===== src/rtl/pe_array_ctrl.sv =====
// Sequencer for a chain of N PE_H elements: clears partial sums, feeds K+N-1
// skewed beats, then loads and shifts the N results out of the chain end.
module pe_array_ctrl #(
  parameter int unsigned N  = 16,
  parameter int unsigned KW = 10
) (
  input  logic          clk,
  input  logic          rst,
  input  logic          start,
  input  logic [KW-1:0] cfg_len,
  input  logic          in_valid,
  input  logic          out_ready,
  output logic          busy,
  output logic          done,
  output logic          in_ready,
  output logic          en_in,
  output logic          en_psum,
  output logic          clear_psum,
  output logic          en_out,
  output logic          output_eject_ctrl,
  output logic          out_valid,
  output logic          out_last
);

  localparam int unsigned BW = KW + 1;
  localparam int unsigned OW = (N > 1) ? $clog2(N) : 1;

  typedef enum logic [2:0] {
    IDLE  = 3'd0,
    CLEAR = 3'd1,
    FEED  = 3'd2,
    FLUSH = 3'd3,
    LOAD  = 3'd4,
    SHIFT = 3'd5,
    DONE  = 3'd6
  } state_t;

  state_t        state;
  logic [KW-1:0] k_q;
  logic [BW-1:0] beat_cnt;
  logic [OW-1:0] out_cnt;
  logic          load_q;
  logic [BW-1:0] beat_target;

  // Skew means the last PE needs K+N-1 beats before its sum is complete.
  assign beat_target = BW'(k_q) + BW'(N - 1);

  // Feed and shift handshakes must react within the cycle.
  assign en_in    = (state == FEED) && in_valid;
  assign in_ready = en_in;
  assign en_out   = load_q || (out_valid && out_ready);

  always_ff @(posedge clk) begin
    if (!rst) begin
      state             <= IDLE;
      k_q               <= '0;
      beat_cnt          <= '0;
      out_cnt           <= '0;
      load_q            <= 1'b0;
      busy              <= 1'b0;
      done              <= 1'b0;
      en_psum           <= 1'b0;
      clear_psum        <= 1'b0;
      output_eject_ctrl <= 1'b0;
      out_valid         <= 1'b0;
      out_last          <= 1'b0;
    end else begin
      en_psum    <= en_in;
      done       <= 1'b0;
      clear_psum <= 1'b0;
      load_q     <= 1'b0;
      case (state)
        IDLE: begin
          if (start) begin
            state      <= CLEAR;
            k_q        <= cfg_len;
            beat_cnt   <= '0;
            out_cnt    <= '0;
            busy       <= 1'b1;
            clear_psum <= 1'b1;
          end
        end
        CLEAR: begin
          if (k_q != '0) begin
            state <= FEED;
          end else begin
            state  <= LOAD;
            load_q <= 1'b1;
          end
        end
        FEED: begin
          if (in_valid) begin
            beat_cnt <= beat_cnt + BW'(1);
            if ((beat_cnt + BW'(1)) == beat_target) state <= FLUSH;
          end
        end
        FLUSH: begin
          state  <= LOAD;
          load_q <= 1'b1;
        end
        LOAD: begin
          state             <= SHIFT;
          out_valid         <= 1'b1;
          output_eject_ctrl <= 1'b1;
          out_last          <= 1'b0;
        end
        SHIFT: begin
          if (out_ready) begin
            out_cnt <= out_cnt + OW'(1);
            if (out_last) begin
              state             <= DONE;
              out_valid         <= 1'b0;
              output_eject_ctrl <= 1'b0;
              out_last          <= 1'b0;
              done              <= 1'b1;
            end else begin
              out_last <= (out_cnt + OW'(1)) == OW'(N - 1);
            end
          end
        end
        DONE: begin
          state <= IDLE;
          busy  <= 1'b0;
        end
        default: begin
          state <= IDLE;
          busy  <= 1'b0;
        end
      endcase
    end
  end

endmodule

===== config.mk =====
export PLATFORM = ihp-sg13g2
export DESIGN_NAME = pe_array_ctrl
export DESIGN_NICKNAME = d
export VERILOG_FILES = /design/src/rtl/pe_array_ctrl.sv
export SDC_FILE = /design/constraint.sdc
export NUM_CORES = 1
export LEC_CHECK = 0
export ABC_AREA = 1
export CORE_MARGIN = 25
export CORE_UTILIZATION = 35
export DETAILED_ROUTE_END_ITERATION = 8
export DONT_BUFFER_PORTS = 1
export GPL_TIMING_DRIVEN = 0
export PLACE_DENSITY = 0.55
export SETUP_SLACK_MARGIN = 0.3
export SLEW_MARGIN = 20
export SYNTH_ARGS = -nofsm -noshare
export SYNTH_HDL_FRONTEND = slang
export SYNTH_SLANG_ARGS = --single-unit

===== constraint.sdc =====
create_clock -name clk -period 1.65 [get_ports clk]
set_clock_uncertainty 0.05 [all_clocks]
set_input_delay 0.0825 -clock clk [delete_from_list [all_inputs] [get_ports clk]]
set_output_delay 0.0825 -clock clk [all_outputs]
set_load 0.005 [all_outputs]

===== ihp-sg13g2_excerpts/config.mk =====
# From ihp-sg13g2/config.mk (excerpt)
# A value set with ?= is a default, which the design's own settings replace.
export DONT_USE_CELLS += \
sg13g2_lgcp_1 \
sg13g2_sighold \
sg13g2_slgcp_1 \
sg13g2_dfrbp_2
export CORE_MARGIN ?= 17.5
export PLACE_DENSITY ?= 0.65
export MIN_ROUTING_LAYER    ?= Metal2
export MAX_ROUTING_LAYER    ?= Metal5

===== ihp-sg13g2_excerpts/tech.lef =====
# From ihp-sg13g2/lef/sg13g2_tech.lef (excerpt)
LAYER Metal1
  TYPE ROUTING ;
  DIRECTION HORIZONTAL ;
  PITCH 0.42 ;
  WIDTH 0.16 ;
END Metal1
LAYER Metal2
  TYPE ROUTING ;
  DIRECTION VERTICAL ;
  PITCH 0.48 ;
  WIDTH 0.20 ;
END Metal2
LAYER Metal3
  TYPE ROUTING ;
  DIRECTION HORIZONTAL ;
  PITCH 0.42 ;
  WIDTH 0.20 ;
END Metal3
LAYER Metal4
  TYPE ROUTING ;
  DIRECTION VERTICAL ;
  PITCH 0.48 ;
  WIDTH 0.20 ;
END Metal4
LAYER Metal5
  TYPE ROUTING ;
  DIRECTION HORIZONTAL ;
  PITCH 0.42 ;
  WIDTH 0.20 ;
END Metal5
# From ihp-sg13g2/lef/sg13g2_stdcell.lef (excerpt)
SITE CoreSite
  CLASS CORE ;
  SIZE 0.48 BY 3.78 ;
END CoreSite

===== ihp-sg13g2_excerpts/setRC.tcl =====
# From ihp-sg13g2/setRC.tcl (excerpt)
# kohm/um and pF/um, for estimates until the routed wires are extracted.
set_layer_rc -layer Metal2 -resistance 2.53519E-03 -capacitance 1.69121E-04
set_layer_rc -layer Metal3 -resistance 1.54329E-03 -capacitance 1.82832E-04
set_layer_rc -layer Metal4 -resistance 6.31424E-04 -capacitance 1.66454E-04
set_layer_rc -layer Metal5 -resistance 6.84051E-04 -capacitance 8.57431E-05
set_wire_rc -signal -resistance 2.07259E-03 -capacitance 1.73072E-04
set_wire_rc -clock -resistance 2.48603E-03 -capacitance 1.44812E-04

===== ihp-sg13g2_excerpts/cells.lib =====
/* Parts of the Liberty data used for synthesis and timing (excerpt, values as in the source). It
   holds, for a selection of cell families, the type with the most total area after synthesis of the
   first run. Some cells of the worst setup path after layout of the first run are included. Delay
   tables are given for some arcs of that path. Of an arc's conditions, only those that set its
   delay on the path are kept. The other tables are samples, cut to their first index points. Other
   cells, attributes and tables are omitted. */
/* ihp-sg13g2/lib/sg13g2_stdcell_typ_1p20V_25C.lib */
library (sg13g2_stdcell_typ_1p20V_25C) {
  delay_model : table_lookup;
  capacitive_load_unit (1,pf);
  leakage_power_unit : "1pW";
  time_unit : "1ns";
  voltage_unit : "1V";
  nom_temperature : 25;
  nom_voltage : 1.2;
  operating_conditions (sg13g2_stdcell_typ_1p20V_25C) {
    process : 1;
    temperature : 25;
    voltage : 1.2;
  }
  power_lut_template (POWER_7x7ds1) {
    variable_1 : input_transition_time;
    variable_2 : total_output_net_capacitance;
  }
  lu_table_template (TIMING_DELAY_7x7ds1) {
    variable_1 : input_net_transition;
    variable_2 : total_output_net_capacitance;
  }
  power_lut_template (passive_POWER_7x1ds1) {
    variable_1 : input_transition_time;
  }
  cell (sg13g2_dfrbpq_1) {
    area : 48.9888;
    cell_leakage_power : 510.516;
    pin (Q) {
      direction : "output";
      function : "IQ";
    }
    pin (CLK) {
      direction : "input";
      capacitance : 0.00276968;
      internal_power () {
        rise_power (passive_POWER_7x1ds1) {
          index_1 ("0.0186, 0.0966, 0.174");
          values ( \
            "0.0110468, 0.0106605, 0.0106869" \
          );
        }
      }
    }
    pin (D) {
      direction : "input";
      capacitance : 0.00141962;
    }
    pin (RESET_B) {
      direction : "input";
      capacitance : 0.00508666;
    }
    ff (IQ,IQN) {
      clear : "RESET_B'";
      clocked_on : "CLK";
      next_state : "D";
    }
  }
  cell (sg13g2_nand2_1) {
    area : 7.2576;
    cell_leakage_power : 81.2456;
    pin (Y) {
      direction : "output";
      function : "!(A*B)";
      internal_power () {
        related_pin : "B";
        rise_power (POWER_7x7ds1) {
          index_1 ("0.0186, 0.0966");
          index_2 ("0.001, 0.0234, 0.039");
          values ( \
            "0.00191815, 0.00206323, 0.00203896", \
            "0.00176814, 0.00192937, 0.00193448" \
          );
        }
      }
    }
    pin (A) {
      direction : "input";
      capacitance : 0.00288593;
    }
    pin (B) {
      direction : "input";
      capacitance : 0.00297812;
    }
  }
  cell (sg13g2_nand3_1) {
    area : 9.072;
    pin (Y) {
      direction : "output";
      function : "!(A*B*C)";
      timing () {
        related_pin : "A";
        timing_sense : negative_unate;
        timing_type : combinational;
        cell_fall (TIMING_DELAY_7x7ds1) {
          index_1 ("0.0186, 0.0966, 0.174, 0.3294, 0.6408, 1.263, 2.5074");
          index_2 ("0.001, 0.0234, 0.039, 0.0648, 0.108, 0.18, 0.3");
          values ( \
            "0.0439296, 0.180243, 0.273306, 0.426913, 0.684112, 1.11264, 1.82685", \
            "0.0694206, 0.217081, 0.310674, 0.464647, 0.722055, 1.15111, 1.86538", \
            "0.0856332, 0.252329, 0.347774, 0.502035, 0.759518, 1.18809, 1.90242", \
            "0.108146, 0.311207, 0.416124, 0.575859, 0.834069, 1.2623, 1.97746", \
            "0.140848, 0.401689, 0.527262, 0.708536, 0.98259, 1.41476, 2.12781", \
            "0.187646, 0.531913, 0.692326, 0.915855, 1.23504, 1.70455, 2.43509", \
            "0.254861, 0.712685, 0.926169, 1.21319, 1.61689, 2.17871, 2.99382" \
          );
        }
      }
    }
    pin (A) {
      direction : "input";
      capacitance : 0.00287977;
    }
    pin (B) {
      direction : "input";
      capacitance : 0.00300949;
    }
    pin (C) {
      direction : "input";
      capacitance : 0.00297917;
    }
  }
  cell (sg13g2_nor2b_1) {
    area : 9.072;
    pin (Y) {
      direction : "output";
      function : "!(A+!B_N)";
      timing () {
        related_pin : "B_N";
        timing_sense : positive_unate;
        timing_type : combinational;
        cell_fall (TIMING_DELAY_7x7ds1) {
          index_1 ("0.0186, 0.0966, 0.174, 0.3294, 0.6408, 1.263, 2.5074");
          index_2 ("0.001, 0.0234, 0.039, 0.0648, 0.108, 0.18, 0.3");
          values ( \
            "0.0589287, 0.112919, 0.147915, 0.205441, 0.3015, 0.46138, 0.72774", \
            "0.0923238, 0.147495, 0.182569, 0.240117, 0.336242, 0.49602, 0.762228", \
            "0.113054, 0.169206, 0.204346, 0.261917, 0.358008, 0.517771, 0.78403", \
            "0.141796, 0.200574, 0.23575, 0.293502, 0.38953, 0.549345, 0.81555", \
            "0.180153, 0.243676, 0.279303, 0.336598, 0.432651, 0.592597, 0.858562", \
            "0.227179, 0.300972, 0.337455, 0.394904, 0.490573, 0.650177, 0.915576", \
            "0.280666, 0.371576, 0.412031, 0.471462, 0.567971, 0.728887, 0.994759" \
          );
        }
      }
    }
    pin (A) {
      direction : "input";
      capacitance : 0.00292348;
    }
    pin (B_N) {
      direction : "input";
      capacitance : 0.00226593;
    }
  }
  cell (sg13g2_xnor2_1) {
    area : 14.5152;
    cell_leakage_power : 194.767;
    pin (Y) {
      direction : "output";
      function : "!(A^B)";
    }
    pin (A) {
      direction : "input";
      capacitance : 0.00562179;
    }
    pin (B) {
      direction : "input";
      capacitance : 0.00508831;
    }
  }
  cell (sg13g2_xor2_1) {
    area : 14.5152;
    pin (X) {
      direction : "output";
      function : "(A^B)";
      timing () {
        related_pin : "B";
        timing_sense : positive_unate;
        timing_type : combinational;
        when : "!A";
        cell_rise (TIMING_DELAY_7x7ds1) {
          index_1 ("0.0186, 0.0966, 0.174, 0.3294, 0.6408, 1.263, 2.5074");
          index_2 ("0.001, 0.0234, 0.039, 0.0648, 0.108, 0.18, 0.3");
          values ( \
            "0.0748588, 0.203347, 0.292217, 0.440351, 0.688996, 1.10486, 1.79748", \
            "0.106176, 0.236836, 0.326459, 0.474968, 0.723575, 1.1395, 1.83238", \
            "0.127468, 0.258204, 0.347816, 0.496313, 0.745252, 1.16054, 1.85355", \
            "0.158904, 0.289961, 0.379787, 0.528071, 0.776976, 1.1926, 1.8856", \
            "0.203132, 0.33678, 0.426962, 0.574869, 0.823816, 1.23898, 1.93141", \
            "0.26273, 0.40308, 0.493507, 0.641577, 0.890709, 1.30495, 1.99694", \
            "0.338786, 0.497061, 0.586137, 0.734581, 0.983348, 1.39776, 2.08997" \
          );
        }
      }
    }
    pin (A) {
      direction : "input";
      capacitance : 0.00574527;
    }
    pin (B) {
      direction : "input";
      capacitance : 0.00513561;
    }
  }
}

Word level (Yosys, flattened, before mapping)
Index checks and enable logic that the tools add are counted.
{"block": "op_classes", "n_bitwise": 1, "reduce_logical": 18, "n_addsub": 3, "mux": 25, "div_mod_pow": 0, "eq_ne": 12, "n_lt_le_gt_ge": 0, "shifts": 0, "mul": 0}
{"operator": "11-bit two-way mux", "n": 2}
{"operator": "11-bit one-hot mux with 2 select lines", "n": 1}
{"operator": "3-bit two-way mux", "n": 6}
{"operator": "3-bit one-hot mux with 6 select lines", "n": 1}
{"operator": "3-bit AND reduction", "n": 4}
{"operator": "10-bit by 4-bit adder with 11-bit output, second input constant", "n": 1}
{"operator": "11-bit by 1-bit adder with 11-bit output, second input constant", "n": 1}
{"operator": "11-bit == test", "n": 1}
{"operator": "10-bit nonzero test", "n": 1}
{"operator": "1-bit two-way mux", "n": 8}
{"operator": "4-bit two-way mux", "n": 2}
{"operator": "2-bit != test, second input constant", "n": 4}
{"operator": "1-bit one-hot mux with 2 select lines", "n": 4}
{"operator": "4-bit one-hot mux with 2 select lines", "n": 1}
{"operator": "2-bit AND reduction", "n": 4}
{"operator": "3-bit by 2-bit == test with 1-bit output, second input constant", "n": 2}
{"operator": "3-bit == test, second input constant", "n": 2}
{"operator": "2-bit nonzero test", "n": 3}
{"operator": "5-bit AND reduction", "n": 1}
{"operator": "5-bit OR reduction", "n": 1}
{"operator": "4-bit by 1-bit adder with 4-bit output, second input constant", "n": 1}
{"operator": "4-bit == test, second input constant", "n": 1}
{"operator": "3-bit by 1-bit == test with 1-bit output, second input constant", "n": 1}
{"operator": "3-bit zero test", "n": 1}
{"operator": "other kinds (4)", "n": 5}
{"block": "word_totals", "out_inout_bits": 10, "input_bits": 15, "latchBits": 0, "ram_bits": 0, "regBits": 35, "memories": 0, "romBits": 0, "word_cells": 70}

Depth between registers and ports, before layout
Gate-level depths: netlist of the first run.
{"block": "logic_depth", "word_depth": 5, "ltp_mapped": 15, "ltp_nobuf": 15}

Worst setup path before layout of the first run
No wires, ideal clock.
{"block": "synth_path", "kind": "register to register", "start": "register beat_cnt[1]", "end": "register state[0]", "path_stages_with_launch": 13, "path_slack_ns": 0.203, "arrival_ns": 1.279, "synth_period_minus_slack_ns": 1.447, "cell_sequence": "dfrbpq_1 nand2_2 nor3_2 nand3_1 nor3_2 xor2_1 nand2_1 nand2_1 nor2b_2 nand3_1 nand2_1 nand2_1 nor2b_1"}
{"block": "synth_via", "elab_chain_cells": 4}
{"element": "start, declared", "line_no": "40", "text": "logic [BW-1:0] beat_cnt;"}
{"element": "start signal, assigned", "line_no": "93", "text": "beat_cnt <= beat_cnt + BW'(1);"}
{"element": "11-bit by 1-bit adder with 11-bit output", "line_no": "94", "text": "if ((beat_cnt + BW'(1)) == beat_target) state <= FLUSH;"}
{"element": "11-bit == test", "line_no": "94"}
{"element": "2-bit by 1-bit != test with 1-bit output (no line)"}
{"element": "5-bit AND reduction (no line)"}
{"element": "end signal, assigned", "line_no": "94"}
{"element": "end signal, assigned", "line_no": "98", "text": "state <= LOAD;"}
{"element": "end signal, assigned", "line_no": "102", "text": "state <= SHIFT;"}
{"element": "end, declared", "line_no": "38", "text": "state_t state;"}
No other way between the ends.
A chain may end at the register's enable or synchronous reset.

Worst setup path after layout of the first run
Same ends and word-level chain as after synthesis.

Use of the excerpt's cells after synthesis of the first run
{"lib_cell": "dfrbpq_1", "n": 35, "total_area_um2": 1714.6}
{"lib_cell": "nand2_1", "n": 43, "total_area_um2": 312.1}
{"lib_cell": "xnor2_1", "n": 18, "total_area_um2": 261.3}
{"lib_cell": "nand3_1", "n": 15, "total_area_um2": 136.1}
{"lib_cell": "xor2_1", "n": 3, "total_area_um2": 43.5}
{"lib_cell": "nor2b_1", "n": 2, "total_area_um2": 18.1}
{"lib_cell": "types not in the excerpt (17)", "n": 148, "total_area_um2": 1186.5}
{"lib_cell": "total", "n": 264, "total_area_um2": 3672.2}

Slew, load and delay along the final worst setup path of the first run
Loads are pin plus wire capacitance. Wire resistance can move a delay away from a plain table lookup.
{"block": "layout_path_start", "kind": "register to register", "launch_clock_arrival_ns": 0.2279}
{"lib_cell": "dfrbpq_2", "pins": "CLK->Q", "edges": "rise->rise", "input_wire_delay_ns": 0.0000, "in_slew_ns": 0.0439, "output_load_pF": 0.0098, "arc_delay_ns": 0.1935}
{"lib_cell": "nand2_2", "pins": "A->Y", "edges": "rise->fall", "input_wire_delay_ns": 0.0000, "in_slew_ns": 0.0344, "output_load_pF": 0.0162, "arc_delay_ns": 0.0667}
{"lib_cell": "nor3_2", "pins": "C->Y", "edges": "fall->rise", "input_wire_delay_ns": 0.0003, "in_slew_ns": 0.0601, "output_load_pF": 0.0082, "arc_delay_ns": 0.0915}
{"lib_cell": "nand3_1", "pins": "A->Y", "edges": "rise->fall", "input_wire_delay_ns": 0.0001, "in_slew_ns": 0.0902, "output_load_pF": 0.0141, "arc_delay_ns": 0.1532}
{"lib_cell": "nor3_2", "pins": "C->Y", "edges": "fall->rise", "input_wire_delay_ns": 0.0002, "in_slew_ns": 0.1418, "output_load_pF": 0.0268, "arc_delay_ns": 0.2029}
{"lib_cell": "xor2_1", "pins": "B->X", "edges": "rise->rise", "input_wire_delay_ns": 0.0006, "in_slew_ns": 0.2059, "output_load_pF": 0.0086, "arc_delay_ns": 0.1784}
{"lib_cell": "nand2_1", "pins": "B->Y", "edges": "rise->fall", "input_wire_delay_ns": 0.0001, "in_slew_ns": 0.1036, "output_load_pF": 0.0037, "arc_delay_ns": 0.0740}
{"lib_cell": "nand2_1", "pins": "A->Y", "edges": "fall->rise", "input_wire_delay_ns": 0.0000, "in_slew_ns": 0.0418, "output_load_pF": 0.0030, "arc_delay_ns": 0.0354}
{"lib_cell": "nor2b_2", "pins": "B_N->Y", "edges": "rise->rise", "input_wire_delay_ns": 0.0000, "in_slew_ns": 0.0310, "output_load_pF": 0.0040, "arc_delay_ns": 0.0934}
{"lib_cell": "nand3_1", "pins": "A->Y", "edges": "rise->fall", "input_wire_delay_ns": 0.0000, "in_slew_ns": 0.0368, "output_load_pF": 0.0120, "arc_delay_ns": 0.1180}
{"lib_cell": "nand2_1", "pins": "A->Y", "edges": "fall->rise", "input_wire_delay_ns": 0.0002, "in_slew_ns": 0.1196, "output_load_pF": 0.0095, "arc_delay_ns": 0.0820}
{"lib_cell": "nand2_1", "pins": "B->Y", "edges": "rise->fall", "input_wire_delay_ns": 0.0001, "in_slew_ns": 0.0646, "output_load_pF": 0.0026, "arc_delay_ns": 0.0569}
{"lib_cell": "nor2b_1", "pins": "B_N->Y", "edges": "fall->fall", "input_wire_delay_ns": 0.0000, "in_slew_ns": 0.0319, "output_load_pF": 0.0023, "arc_delay_ns": 0.0678}
{"block": "layout_path_end", "arrival_ns": 1.6430, "required_time_ns": 1.7208, "path_slack_ns": 0.0778}

==> impl_metrics.toml, run 1 <==
[yosys]
synth_compound_area_share_pct = 11.9
post_synth_num_cell_types = 23
synth.top_cell.area_share_pct = 46.7
synth.cells.most_frequent = "sg13g2_nand2_1, sg13g2_inv_1, sg13g2_dfrbpq_1, sg13g2_nor2_1, sg13g2_a21oi_1"
post_synth_xor_area_fraction_pct = 8.30
synth-seq-area-share_pct = 46.7
synth.mux.area_fraction_pct = 0
netlist_instances = 264
synth_ff_type = "sg13g2_dfrbpq_1"
postSynthAreaPerCell_um2 = 13.9
ys_ff_latch = 35
main_combinational_cell_family_by_area_after_synthesis = "simple AND/OR/NAND/NOR gates"
synth.cell_area_um2 = 3670
netlist.top_cell.by_area = "sg13g2_dfrbpq_1"
synth_most_common_cell = "sg13g2_nand2_1"
synth-warning-count = 1
synth_top_cells_by_area = "sg13g2_dfrbpq_1, sg13g2_nand2_1, sg13g2_xnor2_1, sg13g2_a21oi_1, sg13g2_nor2_1"
synthSimpleGateAreaFrac_pct = 25.5

[global_route]
grt_antenna_before_repair = 0
grt_pass1_wl_um = 10700
grt-ovfl-total = 0
vias_in_the_first_global_route = 1810
largest_net_degree_at_the_start_of_global_routing = 9
grt_resource_usage_total_pct = 4.10

[min_path]
worstHoldStart = "start"
worstHoldPathCells = 3
hold_path_end = "k_q[1]$_SDFFE_PN0P_"
holdCritPathClass = "in2reg"

[clock_network]
tritoncts.num_buffers = 9
tritoncts_num_sinks = 35
clock_input_transition_at_the_sequential_cells_of_the_worst_setup_and_hold_paths_ps = 40
cts_tree = "done"
clock_tree.root_cell = "sg13g2_buf_4"
clk_latency_ps = 230
clock_path_buffers = 2
htreeDepth = 3

[timing]
maxSlewViolCount = 0
setup_slack_ps = 77.8
timing.final.setup_violations = 0
slew_headroom_pct = 90.7
period_share_pct = 95.3
tightest_slew_ps = 232
fmax_mhz = 636
fanout_violations = 0
finalHoldWorstSlack_ps = 43.4
finalHoldViolations = 0
finalCriticalPeriod_ps = 1570
rsz0062_at_grt = "true"

[cells_and_area]
final_net_count = 363
antenna-diode-count = 0
utilization_pct = 45.8
layout-drive-gt1-share_pct = 10.8
areaGrowthSynthToFinish_pct = 24.7
final_design_area_no_fill_um2 = 4580

[power_and_ir_drop]
internal-power_mw = 1.87
share_comb_of_total_power_pct = 28.1
total_switching_power_mw = 0.732
reg_power_share_pct = 55.1
power.switching_fraction_pct = 28.1
total_power_mw = 2.60
share_clk_of_total_power_pct = 16.9
max-vdd-ir-drop_v = 0.0126
leakage_nw = 348
pwr_density_cell_nw_per_um2 = 569

[route]
detailedRoute.firstPassIterationCount = 4
drt_iter0_markers = 64
routed_metal2_length_um = 3590
detail-route-antenna-nets = 0
detail_route.drc_violations = 0
topRoutingLayerUsed = "Metal4"
wl_metal4_um = 39
post_drt_via_cell_ratio = 5.08
routed_wire_length_per_instance_um = 19.2
via_count = 1793
route.final.wire_length_um = 6780
route.metal3.wl_um = 3150

[critical_path]
crit_fanout = 5
endpoint_kind = "flip-flop"
r2r-start = "beat_cnt[1]$_SDFFE_PN0P_"
reg2reg_setup_slack_ps = 80
crit_type = "reg2reg"
critical_path.reg2reg.endpoint = "state[0]$_SDFFE_PN0P_"
timing.reg2reg.worst_path_depth = 12
start_kind = "flip-flop"
timing.critical_path.required_ps = 1720
worst_ep_arrival_time_ps = 1640

[floorplanning]
initial_utilization_pct = 36.7
height_of_the_chip_um = 152
pin_count = 25
std_cell_rows = 26
fp.dieArea_um2 = 23200
fp.coreArea_um2 = 10000
die_width_um = 152
tap_cells = 0

[place]
dpl_cell_area_um2 = 3990
dpl.hpwl_um = 5100
dp_slack_ps = -17.4
port_buffers = 0
gp_routability_congestion = 0.460

[status]
status = "finished clean"

[job]
maximum_capacitance_violations = 0
-- flip-flops by register name, summed over array words and instances (netlist names) --
| register | count |
|---|---|
| out_valid | 1 |
| clear_psum | 1 |
| done | 1 |
| en_psum | 1 |
| out_last | 1 |
| busy | 1 |
| state | 3 |
| out_cnt | 4 |
| beat_cnt | 11 |
| k_q | 10 |
| load_q | 1 |
-- worst max-delay path, cell delays in order (launching register included) --
cell and delay, ps:
sg13g2_dfrbpq_2 190, sg13g2_nand2_2 70, sg13g2_nor3_2 90, sg13g2_nand3_1 150
sg13g2_nor3_2 200, sg13g2_xor2_1 180, sg13g2_nand2_1 70, sg13g2_nand2_1 40
sg13g2_nor2b_2 90, sg13g2_nand3_1 120, sg13g2_nand2_1 80, sg13g2_nand2_1 60
sg13g2_nor2b_1 70
-- power by group through the flow --
stage	Sequential, mW	Clock (mW)	Combinational (mW)
detailed placement	1.45	0	0.654
CTS	1.43	0.455	0.685
finish	1.43	0.439	0.731
global route	1.45	0.495	0.831
global placement	1.45	0	0.630
floorplan	1.42	0	0.502
-- routing by layer --
metal | up-vias | global-route usage (%)
Metal1 | 1014 | -
Metal2 | 767 | 9.94
Metal3 | 12 | 6.81
Metal4 | 0 | 0
Metal5 | - | 0
-- metrics by stage --
step           cells  setup TNS (ps)
5_1_grt          353            -144
4_1_cts          347               0
3_3_place_gp     298           -1.31
6_report         353               0
2_1_floorplan    298               0
3_5_place_dp     307           -17.4
-- worst max path at each step --
stage | from | end | slack, ps
3_5_place_dp | beat_cnt[1]$_SDFFE_PN0P_ | state[0]$_SDFFE_PN0P_ | -20
5_1_grt | beat_cnt[1]$_SDFFE_PN0P_ | state[0]$_SDFFE_PN0P_ | -70
6_report | beat_cnt[1]$_SDFFE_PN0P_ | state[0]$_SDFFE_PN0P_ | 80
3_3_place_gp | beat_cnt[1]$_SDFFE_PN0P_ | state[0]$_SDFFE_PN0P_ | -1
2_1_floorplan | beat_cnt[1]$_SDFFE_PN0P_ | state[0]$_SDFFE_PN0P_ | 220
4_1_cts | beat_cnt[1]$_SDFFE_PN0P_ | state[0]$_SDFFE_PN0P_ | 20
-- cells in the final DEF (no fill, tap or decap) --
cell,instances
sg13g2_nand3_1,15
sg13g2_buf_2,3
sg13g2_nor2b_1,2
sg13g2_buf_4,12
sg13g2_dfrbpq_1,30
sg13g2_a21oi_1,24
sg13g2_nor2b_2,1
sg13g2_nor2_2,4
sg13g2_nand2_1,39
sg13g2_nand4_1,4
sg13g2_nand2b_2,1
sg13g2_buf_1,31
sg13g2_o21ai_1,17
sg13g2_inv_1,43
sg13g2_nor2_1,27
sg13g2_dlygate4sd3_1,13
sg13g2_a22oi_1,4
sg13g2_a21o_1,1
sg13g2_nor4_1,2
sg13g2_or4_1,1
sg13g2_nand2b_1,2
sg13g2_xnor2_1,18
sg13g2_a21oi_2,1
sg13g2_tiehi,35
sg13g2_nor3_1,4
sg13g2_nor3_2,4
sg13g2_xor2_1,3
sg13g2_dfrbpq_2,5
sg13g2_nand2_2,7
-- final cells by class --
type                    count  area (um2)
tie cells                  35         254
multi-input cells         181        1730
fillers                   650        5420
plain buffers               9        65.3
flip-flops and latches     35        1720
inverters                  38         207
clock buffers              11         145
clock inverters             5        27.2
repair buffers             39         428
-- repair_timing --
action / CTS / global route
pin swaps: 6 / 12
resized for setup: 4 / 19
endpoints found under the setup margin: 19 / 23
hold buffers: 12 / 1
endpoints found under the hold margin: 13 / 1
setup buffers: 12 / 5
-- cell families (layout without fill, tap and decap cells) --
family,after synthesis,after routing
and+or+nand+nor,113,113
AOI/OAI and AO/OA,47,47
DFF,35,35
xor gates and xnor gates,21,21
other,1,35
buffers and inverters,47,102
Power figures use the tool's default switching activity.
==> run 2: changes to the inputs <==
- CELL_PAD_IN_SITES_DETAIL_PLACEMENT: default -> 1
- CELL_PAD_IN_SITES_GLOBAL_PLACEMENT: default -> 1
- CORE_MARGIN: 25 -> 22
- PLACE_DENSITY: 0.55 -> 0.66
==> run 2 against run 1 <==
Against the previous run: the flow now finishes with violations (setup timing); via count up 5.1%; cell area rose by 1.2%; first-iteration DRC count is 4.7% higher; die area down 7.7%; combinational power grew 1%; critical endpoint unchanged.
==> impl_metrics.toml, run 2 (synthesis results as in run 1) <==
[place]
port_buffers = 0
placed_cells_incl_taps = 307
dpl.hpwl_um = 5720
gp_routability_congestion = 0.483

[clock_network]
tritoncts.num_buffers = 9
clock_path_buffers = 2
clk_latency_ps = 230
htreeDepth = 3
clock_input_transition_at_the_sequential_cells_of_the_worst_setup_and_hold_paths_ps = 40
tritoncts_num_sinks = 35
clock_tree.root_cell = "sg13g2_buf_4"
cts_tree = "done"

[cells_and_area]
mostFrequentLayoutCells = "sg13g2_inv_1, sg13g2_nand2_1, sg13g2_buf_1"
max_flop_register = "beat_cnt"
multi_input_comb_area_um2 = 1730
areaGrowthSynthToFinish_pct = 26.2
final_net_count = 372
largest_register_ff_count = 11
n_fill_cell = 765
area.sequential_um2 = 1720
leading_cell_type_in_the_layout_fill_and_taps_excluded = "sg13g2_inv_1"
layout-drive-gt1-share_pct = 10.8
post_layout_nonfiller_instances = 362
antenna-diode-count = 0
reg_top3 = "beat_cnt: 11 flops, k_q: 10 flops, out_cnt: 4 flops"

[route]
detail_route.drc_violations = 0
route.final.wire_length_um = 7690
routed_wire_length_per_instance_um = 21.2
route.metal3.wl_um = 3470
detailedRoute.firstPassIterationCount = 4
post_drt_via_cell_ratio = 5.21
via_count = 1885
wl_metal4_um = 253
detail-route-antenna-nets = 0
drt_iter0_markers = 67
routed_metal2_length_um = 3960

[timing]
finalCriticalPeriod_ps = 1680
fmax_mhz = 595
slew_headroom_pct = 92.1
finalHoldViolations = 0
setup_slack_ps = -31.0
period_share_pct = 102
rsz0062_at_grt = "true"
maxSlewViolCount = 0
fanout_violations = 0
timing.final.setup_violations = 1
tightest_slew_ps = 199

[critical_path]
start_kind = "flip-flop"
r2r-start = "beat_cnt[2]$_SDFFE_PN0P_"
timing.reg2reg.worst_path_depth = 14
critical_path.reg2reg.endpoint = "state[0]$_SDFFE_PN0P_"
timing.critical_path.required_ps = 1710
reg2reg_setup_slack_ps = -30
crit_type = "reg2reg"
worst_ep_arrival_time_ps = 1740
endpoint_kind = "flip-flop"
crit_fanout = 5

[power_and_ir_drop]
pwr_density_cell_nw_per_um2 = 564
leakage_nw = 316
total_power_mw = 2.61
max-vdd-ir-drop_v = 0.00498

[min_path]
hold_path_end = "out_cnt[3]$_SDFFE_PN0P_"
worstHoldStart = "out_ready"
holdCritPathClass = "in2reg"
worstHoldPathCells = 4

[floorplanning]
die_width_um = 146
initial_utilization_pct = 36.5
tap_cells = 0
fp.dieArea_um2 = 21400
height_of_the_chip_um = 146
pin_count = 25
fp.coreArea_um2 = 10000
std_cell_rows = 26

[global_route]
largest_net_degree_at_the_start_of_global_routing = 9
grt_resource_usage_total_pct = 5.05
grt_antenna_before_repair = 0
grt-ovfl-total = 0
vias_in_the_first_global_route = 2044
grt_pass1_wl_um = 12100

[job]
maximum_capacitance_violations = 0

[status]
status = "complete, but fails checks"
violations = "setup timing"
run 2: changes by cell type in the layout (fill, tap and decap cells not counted), sizes merged:
cell  delta
buf      +9
run 2: how the worst max path moves through the flow:
stage                                  start                    end  slack, ps  cells after the start
detailed placement  beat_cnt[0]$_SDFFE_PN0P_  state[0]$_SDFFE_PN0P_        -70                     12
CTS                 beat_cnt[0]$_SDFFE_PN0P_  state[0]$_SDFFE_PN0P_         20                     14
global placement    beat_cnt[0]$_SDFFE_PN0P_  state[0]$_SDFFE_PN0P_        -20                     12
finish              beat_cnt[2]$_SDFFE_PN0P_  state[0]$_SDFFE_PN0P_        -30                     14
global route        beat_cnt[2]$_SDFFE_PN0P_  state[0]$_SDFFE_PN0P_       -130                     14
floorplan           beat_cnt[1]$_SDFFE_PN0P_  state[0]$_SDFFE_PN0P_        220                     12
run 2: area by class of cell:
| type | count | share of cell area [%] |
|---|---|---|
| multi-input combinational | 181 | 37.3 |
| clock inverter | 5 | 0.587 |
| tie | 35 | 5.48 |
| timing repair buffer | 48 | 10.5 |
| buffer | 9 | 1.41 |
| clock buffer | 11 | 3.13 |
| inverter | 38 | 4.50 |
| sequential | 35 | 37.2 |
run 2: metrics by stage:
stage / worst slack (ps) / TNS, ps / util (%) / area (um2) / hold slack [ps]
3_3_place_gp: -15.6 / -15.6 / 39.0 / 3920 / 140
2_1_floorplan: 220 / 0 / - / 3920 / 130
5_1_grt: -127 / -294 / 46.1 / 4630 / 18.7
6_report: -31.0 / -31.0 / 46.1 / 4630 / 30.3
3_5_place_dp: -71.0 / -83.7 / 39.7 / 3990 / 144
4_1_cts: 22.3 / 0 / 45.2 / 4540 / 14.4
run 2: layer usage:
layer   vias up  global-route usage [%]  part of all wire, %
Metal5        -                       0                    0
Metal4        0                       0                  3.3
Metal1     1029                       -                    -
Metal3       31                    8.34                   45
Metal2      825                    12.3                   52
run 2: critical path, cell delays in order, from the launching register on:
cell             delay [ps]
sg13g2_dfrbpq_2         190
sg13g2_inv_1             60
sg13g2_nor3_2           120
sg13g2_nand3_1          120
sg13g2_buf_2            110
sg13g2_nor3_2           140
sg13g2_buf_1            110
sg13g2_nand3_1          110
sg13g2_nand2_2           70
sg13g2_nand3_1           90
sg13g2_nand2_2           50
sg13g2_nand3_1          140
sg13g2_nand2_1           80
sg13g2_nand2_1           60
sg13g2_nor2b_1           70
run 2: report_power, final:
part	switching (mW)	internal [mW]
Combinational	0.451	0.290
Sequential	0.0819	1.35
Clock	0.213	0.222
Total	0.745	1.87
run 2: what timing repair did:
item	CTS	global route
gates resized for setup	6	14
pin swaps	8	10
hold buffers	13	0
endpoints found under the hold margin	12	0
endpoints found under the setup margin	19	23
setup buffers	19	7
==> run 3: changes to the inputs <==
- BUFFER_PORTS_ARGS: default -> -buffer_cell sg13g2_buf_2
- DONT_BUFFER_PORTS: 1 -> default
- GPL_TIMING_DRIVEN: 0 -> default
- PLACE_DENSITY: 0.66 -> 0.7
==> run 3 against run 2 <==
Against the previous run: the run now ends clean; non-clock buffer count grew 7; final cell count grew 1.9%; worst setup slack gained 84 ps; global-route usage shrank 0.16 points; register-to-register slack gained 80 ps; clock power shrank 1%; die area is the same; power grew 1.9%; sequential power is essentially flat; combinational power grew 8.0%; count of clock-buffer cells in the layout is the same; critical path depth is the same; critical path type unchanged; largest cell class is now sequential cells.
==> impl_metrics.toml, run 3 (synthesis results as in run 1) <==
[critical_path]
worst_ep_arrival_time_ps = 1650
endpoint_kind = "flip-flop"
start_kind = "flip-flop"
timing.critical_path.required_ps = 1710
crit_fanout = 3
crit_type = "reg2reg"

[timing]
period_share_pct = 96.8
finalHoldViolations = 0
finalCriticalPeriod_ps = 1600
finalHoldWorstSlack_ps = 12.9
tns_ps = 0
fmax_mhz = 626
setup_slack_ps = 52.7
tightest_slew_ps = 170
timing.final.setup_violations = 0
slew_headroom_pct = 93.2
fanout_violations = 0
rsz0062_at_grt = "true"
maxSlewViolCount = 0

[route]
routed_wire_length_per_instance_um = 19.6
drt_iter0_markers = 69
via_count = 1874
detail_route.drc_violations = 0
detailedRoute.firstPassIterationCount = 4
post_drt_via_cell_ratio = 5.08
route.final.wire_length_um = 7250
detail-route-antenna-nets = 0

[cells_and_area]
largest_register_ff_count = 11
utilization_pct = 46.6
layout-drive-gt1-share_pct = 17.9
final_net_count = 379
final_design_area_no_fill_um2 = 4680
post_layout_nonfiller_instances = 369
areaGrowthSynthToFinish_pct = 27.5
n_fill_cell = 765
reg_top3 = "beat_cnt: 11 flops, k_q: 10 flops, out_cnt: 4 flops"
antenna-diode-count = 0
leading_cell_type_in_the_layout_fill_and_taps_excluded = "sg13g2_inv_1"
mostFrequentLayoutCells = "sg13g2_inv_1, sg13g2_nand2_1, sg13g2_tiehi"
max_flop_register = "beat_cnt"

[floorplanning]
fp.coreArea_um2 = 10000
std_cell_rows = 26
pin_count = 25
die_width_um = 146
tap_cells = 0
height_of_the_chip_um = 146
initial_utilization_pct = 36.5
fp.dieArea_um2 = 21400

[global_route]
grt_antenna_before_repair = 0
vias_in_the_first_global_route = 2016
grt_pass1_wl_um = 11700
grt_resource_usage_total_pct = 4.89
grt-ovfl-total = 0
largest_net_degree_at_the_start_of_global_routing = 9

[clock_network]
clk_latency_ps = 230
cts_tree = "done"
tritoncts_num_sinks = 35
tritoncts.num_buffers = 9
clock_path_buffers = 2
clock_tree.root_cell = "sg13g2_buf_4"
clock_input_transition_at_the_sequential_cells_of_the_worst_setup_and_hold_paths_ps = 40
htreeDepth = 3

[place]
dp_slack_ps = -47.5
port_buffers = 24
gp_routability_congestion = 0.490
dpl_cell_area_um2 = 4180
dpl.hpwl_um = 5690
placed_cells_incl_taps = 327

[power_and_ir_drop]
pwr_density_cell_nw_per_um2 = 569
leakage_nw = 312
total_power_mw = 2.66
max-vdd-ir-drop_v = 0.00510

[job]
maximum_capacitance_violations = 0

[min_path]
holdCritPathClass = "in2reg"

[status]
status = "finished clean"
[run 3: power by group]
group / total (mW) / switching [mW] / internal (mW)
registers: 1.43 / 0.0764 / 1.35
clock network: 0.430 / 0.208 / 0.222
logic: 0.800 / 0.476 / 0.323
[run 3: repair_timing]
item / CTS / global route
hold buffers: 7 / 0
hold endpoints to repair: 7 / 0
pin swaps: 10 / 5
resized for setup: 5 / 18
cloned: 0 / 0
setup buffers: 12 / 7
setup endpoints to repair: 5 / 22
[run 3: per-layer routing]
layer | GRT usage [%] | wire [um] | up-vias
Metal5 | 0 | 0 | -
Metal1 | - | - | 1045
Metal4 | 0 | 40 | 0
Metal2 | 12.5 | 3960 | 817
Metal3 | 7.63 | 3250 | 12
[run 3: final cells by class]
class | instances | area (um2) | area share (%)
clock buffer | 11 | 145 | 3.10
clock inverter | 5 | 27.2 | 0.581
inverter | 38 | 212 | 4.53
multi-input combinational | 181 | 1720 | 36.8
sequential | 35 | 1720 | 36.8
tie | 35 | 254 | 5.43
timing repair buffer | 64 | 597 | 12.8
[run 3: worst max-delay path: stages (launching register included)]
cell and delay, ps:
sg13g2_dfrbpq_2 190, sg13g2_nand2_2 60, sg13g2_nor3_2 100, sg13g2_nand3_1 90, sg13g2_buf_4 100, sg13g2_nor3_2 100
sg13g2_buf_1 100, sg13g2_xor2_1 120, sg13g2_nand2_1 70, sg13g2_nand2_1 50, sg13g2_nor2b_2 100, sg13g2_nand3_1 160
sg13g2_nand3_1 80, sg13g2_nand2_1 60, sg13g2_nor2b_1 50
[run 3: worst paths after layout]
kind,depth (start not counted),startpoint,to,slack [ps]
hold reg to reg,2,out_cnt[2]$_SDFFE_PN0P_,out_cnt[2]$_SDFFE_PN0P_,270
setup / recovery,14,beat_cnt[0]$_SDFFE_PN0P_,state[0]$_SDFFE_PN0P_,50
setup reg to reg,14,beat_cnt[0]$_SDFFE_PN0P_,state[0]$_SDFFE_PN0P_,50
hold / removal,3,cfg_len[6],k_q[6]$_SDFFE_PN0P_,10
